File: src/rtl/vk_port_arbiter.sv
// Registered arbiter for the shared video/keyboard memory port: VGA fetches win
// outright, while buffered key writes and CPU accesses alternate round-robin.
module vk_port_arbiter #(
   parameter logic [31:0] KEY_BASE   = 32'h0000_20D0,
   parameter int          KEY_SLOTS  = 16,
   parameter int          FIFO_DEPTH = 4
) (
   input  logic                         sys_clk,
   input  logic                         rst,
   input  logic                         vga_req,
   input  logic [31:0]                  vga_addr,
   output logic                         vga_rvalid,
   output logic [31:0]                  vga_rdata,
   input  logic                         key_valid,
   input  logic [31:0]                  key_data,
   output logic [$clog2(KEY_SLOTS)-1:0] key_wptr,
   output logic                         key_overflow,
   input  logic                         cpu_req,
   input  logic                         cpu_we,
   input  logic [31:0]                  cpu_addr,
   input  logic [31:0]                  cpu_wdata,
   output logic                         cpu_ack,
   output logic [31:0]                  cpu_rdata,
   output logic [31:0]                  mem_addr,
   output logic                         mem_wren,
   output logic [31:0]                  mem_wdata,
   input  logic [31:0]                  mem_rdata
);
   localparam int FW = $clog2(FIFO_DEPTH);
   localparam int PW = $clog2(KEY_SLOTS);

   localparam logic [1:0] TAG_NONE = 2'd0;
   localparam logic [1:0] TAG_VGA  = 2'd1;
   localparam logic [1:0] TAG_CPU  = 2'd2;

   logic [31:0] fifo_mem [FIFO_DEPTH];
   logic [FW:0] fifo_rd;
   logic [FW:0] fifo_wr;
   logic        fifo_empty;
   logic        fifo_full;

   logic        rr_key;
   logic        cpu_busy;
   logic        wr_ack;
   logic [1:0]  tag1;
   logic [1:0]  tag2;

   logic        key_elig;
   logic        cpu_elig;
   logic        grant_vga;
   logic        grant_key;
   logic        grant_cpu;
   logic        key_code;
   logic        push;
   logic        drop;

   // Extra wrap bit on the pointers tells full from empty.
   assign fifo_empty = (fifo_rd == fifo_wr);
   assign fifo_full  = (fifo_rd[FW] != fifo_wr[FW]) &&
                       (fifo_rd[FW-1:0] == fifo_wr[FW-1:0]);

   assign key_elig = !fifo_empty;
   assign cpu_elig = cpu_req && !cpu_busy;

   always_comb begin
      grant_vga = vga_req;
      grant_key = 1'b0;
      grant_cpu = 1'b0;
      if (!vga_req) begin
         if (key_elig && cpu_elig) begin
            grant_key = rr_key;
            grant_cpu = !rr_key;
         end else begin
            grant_key = key_elig;
            grant_cpu = cpu_elig;
         end
      end
   end

   // A pop in the same cycle frees the slot a push would otherwise need.
   assign key_code = key_valid && (key_data != '0);
   assign push     = key_code && (!fifo_full || grant_key);
   assign drop     = key_code && fifo_full && !grant_key;

   // NOTE: FIFO storage has no reset; the pointers alone define its contents.
   always_ff @(posedge sys_clk) begin
      if (push) fifo_mem[fifo_wr[FW-1:0]] <= key_data;
   end

   always_ff @(posedge sys_clk or negedge rst) begin
      if (!rst) begin
         fifo_rd      <= '0;
         fifo_wr      <= '0;
         rr_key       <= 1'b1;
         cpu_busy     <= 1'b0;
         wr_ack       <= 1'b0;
         tag1         <= TAG_NONE;
         tag2         <= TAG_NONE;
         key_wptr     <= '0;
         key_overflow <= 1'b0;
         mem_addr     <= '0;
         mem_wren     <= 1'b0;
         mem_wdata    <= '0;
      end else begin
         mem_wren <= grant_key || (grant_cpu && cpu_we);
         if (grant_vga) begin
            mem_addr <= vga_addr;
         end else if (grant_key) begin
            mem_addr  <= KEY_BASE + 32'(key_wptr);
            mem_wdata <= fifo_mem[fifo_rd[FW-1:0]];
            key_wptr  <= key_wptr + PW'(1);
         end else if (grant_cpu) begin
            mem_addr <= cpu_addr;
            if (cpu_we) mem_wdata <= cpu_wdata;
         end

         if (grant_key)      rr_key <= 1'b0;
         else if (grant_cpu) rr_key <= 1'b1;

         if (push) fifo_wr <= fifo_wr + 1'b1;
         if (grant_key) fifo_rd <= fifo_rd + 1'b1;
         if (drop) key_overflow <= 1'b1;

         // Owner tag follows each read through issue and RAM latency.
         tag1   <= grant_vga ? TAG_VGA : ((grant_cpu && !cpu_we) ? TAG_CPU : TAG_NONE);
         tag2   <= tag1;
         wr_ack <= grant_cpu && cpu_we;

         if (grant_cpu)    cpu_busy <= 1'b1;
         else if (cpu_ack) cpu_busy <= 1'b0;
      end
   end

   assign vga_rvalid = (tag2 == TAG_VGA);
   assign vga_rdata  = vga_rvalid ? mem_rdata : '0;
   assign cpu_ack    = wr_ack || (tag2 == TAG_CPU);
   assign cpu_rdata  = (tag2 == TAG_CPU) ? mem_rdata : '0;

endmodule

File: config.mk
export PLATFORM = asap7
export DESIGN_NAME = vk_port_arbiter
export DESIGN_NICKNAME = d
export VERILOG_FILES = /design/src/rtl/vk_port_arbiter.sv
export SDC_FILE = /design/constraint.sdc
export NUM_CORES = 1
export LEC_CHECK = 0
export BUFFER_PORTS_ARGS = -buffer_cell BUFx4_ASAP7_75t_R
export CORE_UTILIZATION = 45
export CORNER = TC
export DETAILED_ROUTE_END_ITERATION = 16
export HOLD_SLACK_MARGIN = 8.0
export PLACE_DENSITY = 0.66
export SLEW_MARGIN = 25
export SYNTH_ARGS = -nofsm -noshare
export SYNTH_HDL_FRONTEND = slang
export SYNTH_SLANG_ARGS = --single-unit
export TNS_END_PERCENT = 30
File: constraint.sdc
# times in ps, capacitances in fF
create_clock -name sys_clk -period 417 [get_ports sys_clk]
set_input_delay 62.55 -clock sys_clk [delete_from_list [all_inputs] [get_ports sys_clk]]
set_output_delay 62.55 -clock sys_clk [all_outputs]
set_load 5 [all_outputs]
-- Word level (Yosys, flattened, before mapping)
Memories as Yosys holds them, arrays and structs flattened.
Index checks and enable logic that the tools add are counted.
- bits in registers: 83
- latch bits: 0
- bits in writable memories: 128
- bits in read-only memories: 0
- bits of input ports: 166
- output and inout bits: 136
- word-level logic and storage cells: 68
- memories kept: 1
- memories (name ; words ; bits a word ; read ports ; clocked after Yosys merged registers in ; write ports ; line ; text):
    fifo_mem ; 4 ; 32 ; 1 ; 0 ; 1 ; 36 ; logic [31:0] fifo_mem [FIFO_DEPTH];
- add/subtract/negate cells: 4
- $mul: 0
- div/mod/pow operators: 0
- magnitude comparators: 0
- equality and inequality tests: 5
- shift operators: 0
- muxes and demuxes: 20
- bitwise gates (word level): 1
- reduce and logical (&&, ||, !) cells: 25
- operator list (kind ; number):
    two-way mux 32 bit ; 8
    nonzero test 32 bit ; 1
    adder 14 x 4 -> 15 bit, first input constant ; 1
    two-way mux 1 bit ; 10
    logical AND 1 bit ; 9
    adder 3 x 1 -> 3 bit, second input constant ; 2
    zero test 1 bit ; 6
    nonzero test 2 bit ; 3
    adder 4 x 1 -> 4 bit, second input constant ; 1
    two-way mux 2 bit ; 2
    == test 3 bit ; 1
    logical OR 1 bit ; 3
    AND reduction 3 bit ; 1
    nonzero test 3 bit ; 1
    == test 2 x 1 -> 1 bit, second input constant ; 1
    == test 2 bit ; 1
    == test 2 bit, second input constant ; 1
    AND reduction 2 bit ; 1
    != test 1 bit ; 1
    NOT 1 bit ; 1

-- Longest topological paths before layout
Gate-level depths: netlist (run 1).
- word-level depth: 9
- gate-level depth with buffers: 8
- depth with buffers taken out: 5

-- Worst setup path before layout (run 1)
Ideal clock, no wire load.
- path kind: input -> register
- from: input port key_data[4]
- to: memory fifo_mem[3][11]
- library setup time: 17.7 ps
- data arrival time: 290.1 ps
- data required time: 399.3 ps
- setup slack: 109.2 ps
- stages: 8
- path buffers: 3
- cell sequence: OR4x1 -> OR5x1 -> OR4x1 -> BUFx6f -> BUFx12f -> BUFx4f -> AOI21x1 -> AO21x2
- word-level cells in the longest chain between the ends: 5
- RTL lines (element ; line ; text):
    start: declaration ; 15 ; input logic [31:0] key_data,
    nonzero test 32 bit ; 81 ; assign key_code = key_valid && (key_data != '0);
    logical AND 1 bit ; 81 ;
    logical AND 1 bit ; 82 ; assign push = key_code && (!fifo_full || grant_key);
    two-way mux 1 bit ; 87 ; if (push) fifo_mem[fifo_wr[FW-1:0]] <= key_data;
    two-way mux 1 bit (not written as such) ; 87 ;
    end: declaration ; 36 ;
No other way between the ends.

-- Final worst setup path (run 1)
- from: register tag2[1]
- to: output port cpu_rdata[23]
- word-level cells in the longest chain between the ends: 2
- RTL lines (element ; line ; text):
    start: declaration ; 46 ; logic [1:0] tag2;
    start signal: assignment ; 126 ; tag2 <= tag1;
    == test 2 bit ; 137 ; assign cpu_rdata = (tag2 == TAG_CPU) ? mem_rdata : '0;
    two-way mux 32 bit ; 137 ;
    end: declaration ; 23 ; output logic [31:0] cpu_rdata,
No other way between the ends.

==> flow_metrics.py, run 1 <==
metrics = {
    "finish": {
        "nNetsFinal": 1840,
        "post_layout_nonfiller_instances": 1832,
        "final_common_cell": "BUFx4",
        "diodes": 0,
        "drive_gt1_frac": 0.3890,
        "mostFrequentLayoutCells": "305 x BUFx4, 183 x INVx1, 170 x AO21x1",
        "syn_to_final_growth_pct": 28.72,
        "fill_cells": 2003,
    },
    "cts": {
        "cts_resized": 0,
        "cts_buffer_depth": 3,
        "root_buffer": "BUFx4",
        "clk_latency_ps": 100,
        "cts.sinks": 211,
        "cts_buffers": 26,
        "cts_tree": "built",
        "cts_setup_buffers": 0,
        "htreeDepth": 1,
        "clkSlewWorstSetupHoldPaths_ps": 16,
    },
    "placed_design": {
        "numPortBuffers": 301,
        "routabilityCongestion": 0.5521,
        "placedCellCount": 1712,
        "hpwl_um": 2790,
    },
    "critical_path": {
        "worstPathArrival_ps": 324,
        "path_max_fanout": 21,
        "critical_path_class": "reg2out",
        "start_kind": "flop",
        "critPathCaptureType": "output port",
        "rrSetupSlack_ps": 67,
        "required_ps": 354,
    },
    "synthesis": {
        "synth_seq_cells": 211,
        "yosysWarnings": 1,
        "synthCells": 1264,
        "netlist_area_um2": 159.8,
        "yosysUniqueCellTypes": 37,
        "syn_avg_cell_area_um2": 0.1264,
        "ys_seq_area_frac": 0.4306,
    },
    "power": {
        "switching_power_mw": 1.322,
        "p_seq_frac": 0.349,
        "peakVddDrop_uv": 5278,
        "pwr_density_cell_mw_per_mm2": 17870,
        "power.leakage_nw": 171.2,
        "clkPwrFrac": 0.143,
        "p_int_mw": 2.352,
        "pwr-share-comb": 0.508,
        "switching_share": 0.3599,
    },
    "die": {
        "die_area_um2": 434.3,
        "design.core.area_um2": 350.1,
        "die_h_um": 20.84,
        "num_io_pins": 302,
        "start_util": 0.4563,
        "rows": 69,
        "die_x_um": 20.84,
    },
    "timing": {
        "tightest_slew_ps": 138.4,
        "finClkSkew_ps": 8.518,
        "max_freq_mhz": 2584,
        "hold_viol": 0,
        "fin_crit_ps": 387.0,
        "finalSetupViolations": 0,
        "rsz0062_at_grt": "no",
        "maxSlewViolCount": 0,
        "slew-limit-headroom": 0.5674,
        "period_share": 0.9282,
        "setup_tns_ps": 0,
    },
    "detailed_routing": {
        "detail-route-antenna-nets": 0,
        "m4_length_um": 446,
        "vias_per_cell": 7.061,
        "dr.first_iter.drc_count": 308,
        "wl_m3_um": 1854,
        "wl_per_cell_um": 2.258,
        "finalWirelength_um": 4137,
        "dr.pass1.iters": 4,
        "vias": 12940,
        "drc": 0,
        "route.layer.m2.wl_um": 1674,
    },
    "global_route": {
        "first_global_vias": 11420,
        "grt_max_degree": 131,
        "grt_first_pass_wirelength_um": 6235,
        "grt_usage": 0.1107,
        "grt_overflow": 0,
    },
    "worst_hold_path": {
        "worstHoldPathType": "in2reg",
    },
    "run_status": {
        "status": "finished, final reports clean",
    },
    "job": {
        "maxCapViolCount": 0,
    },
}
==> power by group through the flow <==
stage          Combinational [mW]  Clock [mW]  Sequential [mW]
4_1_cts                      1.85       0.530             1.28
3_3_place_gp                 1.82           0             1.30
6_report                     1.87       0.526             1.28
5_1_grt                      1.95       0.550             1.30
3_5_place_dp                 1.83           0             1.30
2_1_floorplan                1.46           0             1.29
==> kinds of logic (layout without fill, tap and decap cells) <==
family                 count (synthesis)  count (layout)  synth area share
buffers and inverters                285             633            0.1024
XOR/XNOR                              13              13           0.01305
other                                  1              83         0.0002738
flip-flops                           211             211            0.4306
AND/OR/NAND/NOR                      354             354            0.1980
AO/OA/AOI/OAI                        400             400            0.2557
==> worst max-delay path, cell delays in order, from the launching register on <==
cell	delay [ps]
DFFASRHQNx1	61
INVx1	49
BUFx3	52
AND3x1	32
BUFx4	31
==> routing by layer <==
metal,GRT usage,share of wire
M3,0.2072,0.45
M7,0,0
M5,0.02896,0.039
M6,0,0
M2,0.2829,0.40
M4,0.02437,0.11
==> registers in the layout (all words and copies together), names as in the netlist, 2 cells and up <==
signal     count
fifo_mem     128
fifo_rd        3
fifo_wr        3
key_wptr       4
mem_addr      32
mem_wdata     32
tag1           2
tag2           2
==> cell usage after synthesis (all sizes together) <==
library cell / number / area, um^2
AND2: 33 / 2.945
AND3: 158 / 13.82
AND4: 2 / 0.2187
AND5: 1 / 0.1166
AO21: 220 / 19.97
AO22: 2 / 0.2624
AO221: 1 / 0.1458
AO31: 3 / 0.6998
AO32: 1 / 0.1166
AOI21: 68 / 7.932
BUF: 104 / 8.442
DFFASRHQN: 83 / 31.46
DFFHQN: 128 / 37.32
INV: 181 / 7.917
NAND2: 71 / 6.328
NAND3: 1 / 0.1604
NOR2: 38 / 3.324
NOR3: 2 / 0.3208
OA21: 38 / 3.878
OA211: 65 / 7.582
OAI21: 1 / 0.1166
OAI22: 1 / 0.1458
OR2: 4 / 0.3499
OR3: 35 / 3.062
OR4: 5 / 0.5103
OR5: 4 / 0.4666
TIEHI: 1 / 0.04374
XNOR2: 11 / 1.764
XOR2: 2 / 0.3208
==> path summary, 6_finish.rpt <==
| path | to | start | cells after the start |
|---|---|---|---|
| max in group asynchronous | mem_wdata[18]$_DFFE_PN0P_ | rst | 5 |
| hold reg to reg | tag2[0]$_DFF_PN0_ | tag1[0]$_DFF_PN0_ | 1 |
| hold / removal | mem_wdata[29]$_DFFE_PN0P_ | cpu_wdata[29] | 3 |
| setup / recovery | cpu_rdata[23] | tag2[1]$_DFF_PN0_ | 4 |
| setup reg to reg | mem_wdata[5]$_DFFE_PN0P_ | fifo_rd[1]$_DFFE_PN0P_ | 7 |
| min in group asynchronous | mem_addr[10]$_DFFE_PN0P_ | rst | 4 |
==> what timing repair did <==
action | CTS | global route
setup endpoints to repair | 0 | 0
hold buffers | 48 | 22
hold endpoints to repair | 190 | 29
==> stage by stage <==
| step | power (mW) | util | worst slack [ps] | instance area (um^2) | hold WS, ps |
|---|---|---|---|---|---|
| floorplan | 2.750 | - | 109.2 | 163.3 | 35.88 |
| global placement | 3.118 | 0.5503 | 23.69 | 192.6 | 47.10 |
| detailed placement | 3.135 | 0.5503 | 22.31 | 192.6 | 46.95 |
| CTS | 3.661 | 0.5803 | 25.13 | 203.2 | 8.114 |
| global route | 3.802 | 0.5874 | 11.59 | 205.6 | 8.033 |
| finish | 3.675 | 0.5874 | 29.96 | 205.6 | 13.77 |
==> cell type report <==
| cell class | count | area (um^2) | share of cell area |
|---|---|---|---|
| clock buffer | 43 | 6.707 | 0.03261 |
| tap | 138 | 4.024 | 0.01957 |
| sequential | 211 | 68.79 | 0.3345 |
| inverter | 181 | 7.917 | 0.03850 |
| clock inverter | 5 | 0.3062 | 0.001489 |
| tie | 83 | 3.630 | 0.01765 |
| multi-input combinational | 767 | 74.56 | 0.3626 |
| timing repair buffer | 404 | 39.70 | 0.1931 |
(Power assumes the default switching activity.)
==> run 2, diff against run 1 <==
==> constraint.sdc (replaced) <==
# times in ps, capacitances in fF
create_clock -name sys_clk -period 417 [get_ports sys_clk]
set_input_delay 20.85 -clock sys_clk [delete_from_list [all_inputs] [get_ports sys_clk]]
set_output_delay 20.85 -clock sys_clk [all_outputs]
set_load 5 [all_outputs]
==> run 2 against run 1 <==
Against the previous run: sequential share of layout area decreased by 2.9 points; first-iteration DRC count decreased by 9.7%; clock-buffer cell count increased by 2; critical path depth decreased by 1; sequential cell count unchanged; sequential power about the same; setup slack improved by 15 ps; die area unchanged; final area increased by 9.6%; global-route usage increased by 0.88 points; clock power decreased by 4.4%; largest cell class unchanged; highest routed layer unchanged.
==> flow_metrics.py, run 2 (same netlist as run 1, synthesis figures left out) <==
metrics = {
    "detailed_routing": {
        "dr.pass1.iters": 4,
        "vias": 14280,
        "detail-route-antenna-nets": 0,
        "dr.first_iter.drc_count": 278,
        "vias_per_cell": 6.763,
        "finalWirelength_um": 4431,
        "drc": 0,
        "wl_per_cell_um": 2.098,
    },
    "timing": {
        "finalSetupViolations": 0,
        "setup_tns_ps": 0,
        "maxSlewViolCount": 0,
        "tightest_slew_ps": 227.4,
        "fin_crit_ps": 372.5,
        "slew-limit-headroom": 0.2895,
        "finClkSkew_ps": 6.996,
        "max_freq_mhz": 2685,
        "period_share": 0.8933,
        "fin_ws_ps": 44.50,
        "rsz0062_at_grt": "no",
        "hold_viol": 0,
    },
    "critical_path": {
        "critPathBufInv": 2,
        "critPathCaptureType": "output port",
        "path_max_fanout": 33,
        "critical_path_class": "reg2out",
        "cp_slowest_cell": "INVx1",
        "crit_family": "buffers and inverters",
        "required_ps": 396,
        "reg2regPathDepth": 7,
        "cp_cell_sequence": "INVx1 -> AND3x1 -> BUFx4",
        "cp_slowest_stage_delay_ps": 102,
        "worstPathArrival_ps": 352,
        "critical_path_cell_count": 3,
        "start_kind": "flop",
    },
    "finish": {
        "syn_to_final_growth_pct": 41.05,
        "drive_gt1_frac": 0.4767,
        "diodes": 0,
        "largest_reg_flops": 128,
        "nNetsFinal": 2122,
        "mostFrequentLayoutCells": "366 x BUFx2, 306 x BUFx4, 181 x INVx1",
        "post_layout_nonfiller_instances": 2112,
        "final_common_cell": "BUFx2",
        "fin_util": 0.6436,
    },
    "global_route": {
        "grt_first_pass_wirelength_um": 6792,
        "grt_usage": 0.1195,
        "grt_max_degree": 131,
        "grt_overflow": 0,
        "first_global_vias": 13020,
    },
    "placed_design": {
        "routabilityCongestion": 0.5465,
        "numPortBuffers": 301,
        "hpwl_um": 2795,
        "place_ws_ps": 50.94,
        "placedCellCount": 1707,
    },
    "cts": {
        "cts_buffers": 26,
        "root_buffer": "BUFx4",
        "cts.sinks": 211,
        "clk_latency_ps": 98,
        "cts_buffer_depth": 3,
        "cts_tree": "built",
        "clkSlewWorstSetupHoldPaths_ps": 15,
        "cts_setup_buffers": 0,
        "htreeDepth": 1,
    },
    "power": {
        "power.leakage_nw": 189.3,
        "clkPwrFrac": 0.133,
        "p_seq_frac": 0.338,
        "power.total_mw": 3.797,
        "peakVddDrop_uv": 6289,
        "p_int_mw": 2.438,
        "switching_power_mw": 1.359,
        "pwr_density_cell_mw_per_mm2": 16850,
        "switching_share": 0.3579,
        "pwr-share-comb": 0.529,
    },
    "die": {
        "num_io_pins": 302,
        "design.core.area_um2": 350.1,
        "die_x_um": 20.84,
        "die_h_um": 20.84,
        "rows": 69,
        "die_area_um2": 434.3,
        "start_util": 0.4563,
    },
    "worst_hold_path": {
        "worstHoldPathType": "in2reg",
        "whs_path_depth": 5,
    },
    "job": {
        "maxCapViolCount": 0,
    },
    "run_status": {
        "status": "finished, final reports clean",
    },
}
run 2: cell count changes in the layout (fill, tap and decap cells not counted):
cell	change
INVx3	-2
BUFx8	+3
INVx1	-2
BUFx3	-9
BUFx4f	-4
BUFx4	+1
BUFx2	+292
BUFx24	-3
BUFx6f	+4
run 2: worst reg2reg max path: stages (launching register included):
cell and delay [ps]:
DFFASRHQNx1 82, XNOR2x2 49, AND4x2 53, NOR2x1 56
BUFx6f 54, AOI21x1 25, AO21x2 21, BUFx2 18
run 2: path summary, 6_finish.rpt:
kind,start,to,slack (ps)
worst max register to register,fifo_wr[0]$_DFFE_PN0P_,fifo_mem[3][9]$_DFFE_PP_,47
worst max-delay path,tag2[0]$_DFF_PN0_,vga_rdata[4],45
worst min register to register,tag1[1]$_DFF_PN0_,tag2[1]$_DFF_PN0_,44
worst min-delay path,key_data[15],fifo_mem[3][15]$_DFFE_PP_,12
min in group asynchronous,rst,mem_addr[14]$_DFFE_PN0P_,17
max in group asynchronous,rst,rr_key$_DFFE_PN1P_,295
run 2: final cells by class:
class                           instances  area [um^2]
Sequential cell                       211        68.79
Timing Repair Buffer                  686        59.79
Fill cell                            1881        124.8
Clock inverter                          1      0.07290
Multi-Input combinational cell        767        74.56
Tie cell                               83        3.630
Tap cell                              138        4.024
Clock buffer                           45        6.546
Inverter                              181        7.917
run 2: layer usage:
metal	wire length [um]	up-vias	track usage
M7	0	-	0
M6	0	0	0
M1	-	5523	-
M4	504	160	0.02689
M5	125	0	0.02175
M3	2104	960	0.2423
M2	1695	7641	0.2902
run 2: repair_timing:
item,in CTS,in global routing
hold buffers,350,9
setup endpoints to repair,0,0
endpoints found under the hold margin,263,8
run 2: power groups by stage:
stage	registers [mW]	clock network [mW]	logic [mW]
floorplan	1.29	0	1.46
global placement	1.30	0	1.82
detailed placement	1.30	0	1.83
CTS	1.28	0.507	2.00
global route	1.30	0.527	2.10
finish	1.28	0.503	2.01
run 2: through the flow:
step	instance area (um^2)	hold slack, ps
finish	225.3	11.80
global route	225.3	8.100
CTS	224.7	8.076
detailed placement	192.4	46.91
global placement	192.4	47.26
floorplan	163.3	-5.818
==> run 3, diff against run 2 <==
--- a/config.mk
+++ b/config.mk
@@ -5,7 +5,7 @@
 export SDC_FILE = /design/constraint.sdc
 export NUM_CORES = 1
 export LEC_CHECK = 0
-export BUFFER_PORTS_ARGS = -buffer_cell BUFx4_ASAP7_75t_R
+export BUFFER_PORTS_ARGS = -buffer_cell BUFx3_ASAP7_75t_R
 export CORE_UTILIZATION = 45
 export CORNER = TC
 export DETAILED_ROUTE_END_ITERATION = 16
==> run 3 against run 2 <==
Against the previous run: critical path depth rose by 2; register-to-register slack improved by 18 ps; power fell by 0.99%; combinational power barely moved; maximum frequency rose by 4.5%; clock power fell by 7.2%; critical endpoint is now cpu_rdata[23]; largest cell class unchanged.
==> flow_metrics.py, run 3 (same netlist as run 1, synthesis figures left out) <==
metrics = {
    "run_status": {
        "status": "finished, final reports clean",
    },
    "die": {
        "die_h_um": 20.84,
        "design.core.area_um2": 350.1,
        "num_io_pins": 302,
        "die_area_um2": 434.3,
        "rows": 69,
        "die_x_um": 20.84,
        "start_util": 0.4563,
    },
    "timing": {
        "maxSlewViolCount": 0,
        "fin_crit_ps": 356.5,
        "finClkSkew_ps": 7.885,
        "hold_viol": 0,
        "setup_tns_ps": 0,
        "slew-limit-headroom": 0.2867,
        "finalSetupViolations": 0,
        "fin_ws_ps": 60.55,
        "tightest_slew_ps": 228.2,
        "max_freq_mhz": 2805,
        "fin_hold_ws_ps": 9.976,
        "rsz0062_at_grt": "no",
        "period_share": 0.8548,
    },
    "critical_path": {
        "worstPathArrival_ps": 336,
        "start_kind": "flop",
        "critPathCaptureType": "output port",
        "required_ps": 396,
        "critical_path_class": "reg2out",
        "path_max_fanout": 34,
    },
    "global_route": {
        "grt_overflow": 0,
        "first_global_vias": 12890,
        "grt_usage": 0.1178,
        "grt_first_pass_wirelength_um": 6691,
        "grt_max_degree": 131,
    },
    "finish": {
        "syn_to_final_growth_pct": 40.30,
        "post_layout_nonfiller_instances": 2161,
        "largest_reg_flops": 128,
        "drive_gt1_frac": 0.4884,
        "mostFrequentLayoutCells": "422 x BUFx2, 316 x BUFx3, 183 x INVx1",
        "final_common_cell": "BUFx2",
        "diodes": 0,
        "fill_cells": 1886,
        "nNetsFinal": 2172,
    },
    "job": {
        "maxCapViolCount": 0,
    },
    "detailed_routing": {
        "drc": 0,
        "dr.first_iter.drc_count": 281,
        "vias": 14550,
        "wl_per_cell_um": 2.071,
        "detail-route-antenna-nets": 0,
        "finalWirelength_um": 4476,
        "vias_per_cell": 6.734,
        "dr.pass1.iters": 4,
    },
    "cts": {
        "root_buffer": "BUFx4",
        "cts_buffer_depth": 3,
        "cts.sinks": 211,
        "htreeDepth": 1,
        "clk_latency_ps": 100,
        "cts_tree": "built",
        "cts_buffers": 26,
        "clkSlewWorstSetupHoldPaths_ps": 15,
    },
    "power": {
        "pwr_density_cell_mw_per_mm2": 16770,
        "pwr-share-comb": 0.534,
        "p_int_mw": 2.391,
        "switching_share": 0.3640,
        "clkPwrFrac": 0.124,
        "p_seq_frac": 0.342,
        "peakVddDrop_uv": 6360,
        "power.leakage_nw": 186.6,
        "switching_power_mw": 1.368,
        "power.total_mw": 3.759,
    },
    "placed_design": {
        "numPortBuffers": 301,
        "placedCellCount": 1702,
        "routabilityCongestion": 0.5472,
        "hpwl_um": 2710,
        "place_ws_ps": 54.98,
    },
    "worst_hold_path": {
        "worstHoldPathType": "in2reg",
    },
}
-- run 3: changes by cell type in the layout (fill, tap and decap cells not counted), moves of 2 or more --
cell | previous run | this run
BUFx10 | 3 | 0
BUFx2 | 366 | 422
BUFx3 | 17 | 316
BUFx4 | 306 | 3
BUFx6f | 9 | 7
INVx1 | 181 | 183
-- run 3: power by group through the flow --
stage          registers [mW]  logic [mW]  clock network, mW
2_1_floorplan            1.29        1.46                  0
4_1_cts                  1.28        1.98              0.468
3_3_place_gp             1.30        1.78                  0
3_5_place_dp             1.30        1.80                  0
5_1_grt                  1.30        2.09              0.489
6_report                 1.28        2.01              0.467
-- run 3: layout make-up --
class / count / area [um^2] / share of cell area
multi-input combinational: 767 / 74.56 / 0.3327
sequential: 211 / 68.79 / 0.3069
timing repair buffer: 736 / 59.24 / 0.2643
inverter: 181 / 7.917 / 0.03532
clock buffer: 43 / 5.890 / 0.02628
tap: 138 / 4.024 / 0.01795
tie: 83 / 3.630 / 0.01620
clock inverter: 2 / 0.08748 / 0.0003903
-- run 3: path summary, 6_finish.rpt --
| check | startpoint | end | slack, ps | depth (start not counted) |
|---|---|---|---|---|
| hold reg to reg | tag1[0]$_DFF_PN0_ | tag2[0]$_DFF_PN0_ | 44 | 1 |
| setup / recovery | tag2[1]$_DFF_PN0_ | cpu_rdata[23] | 61 | 5 |
| min in group asynchronous | rst | rr_key$_DFFE_PN1P_ | 15 | 7 |
| setup reg to reg | fifo_wr[0]$_DFFE_PN0P_ | fifo_mem[3][12]$_DFFE_PP_ | 65 | 7 |
| max in group asynchronous | rst | mem_wdata[20]$_DFFE_PN0P_ | 310 | 8 |
| hold / removal | vga_req | tag1[0]$_DFF_PN0_ | 10 | 4 |
-- run 3: metal layers --
layer | global-route usage | up-vias | wire, um
M5 | 0.02578 | 0 | 141
M2 | 0.2848 | 7700 | 1668
M4 | 0.02959 | 172 | 562
M6 | 0 | 0 | 0
M7 | 0 | - | 0
M3 | 0.2346 | 1058 | 2103
M1 | - | 5622 | -
-- run 3: worst max-delay path, cell delays in order (launching register included) --
cell         delay [ps]
DFFASRHQNx1          56
BUFx3                41
INVx1                23
BUFx3                45
AND3x1               38
BUFx3                26
-- run 3: metrics by stage --
| stage | util | cell area (um^2) |
|---|---|---|
| final | 0.6402 | 224.1 |
| after CTS | 0.6267 | 219.4 |
| after global placement | 0.5362 | 187.7 |
| after detailed placement | 0.5362 | 187.7 |
| after floorplan | - | 163.3 |
| after global routing | 0.6402 | 224.1 |
-- run 3: timing repair --
| item | 4_1_cts | 5_1_grt |
|---|---|---|
| setup buffers | 0 | 0 |
| hold endpoints to repair | 261 | 23 |
| hold buffers | 351 | 61 |
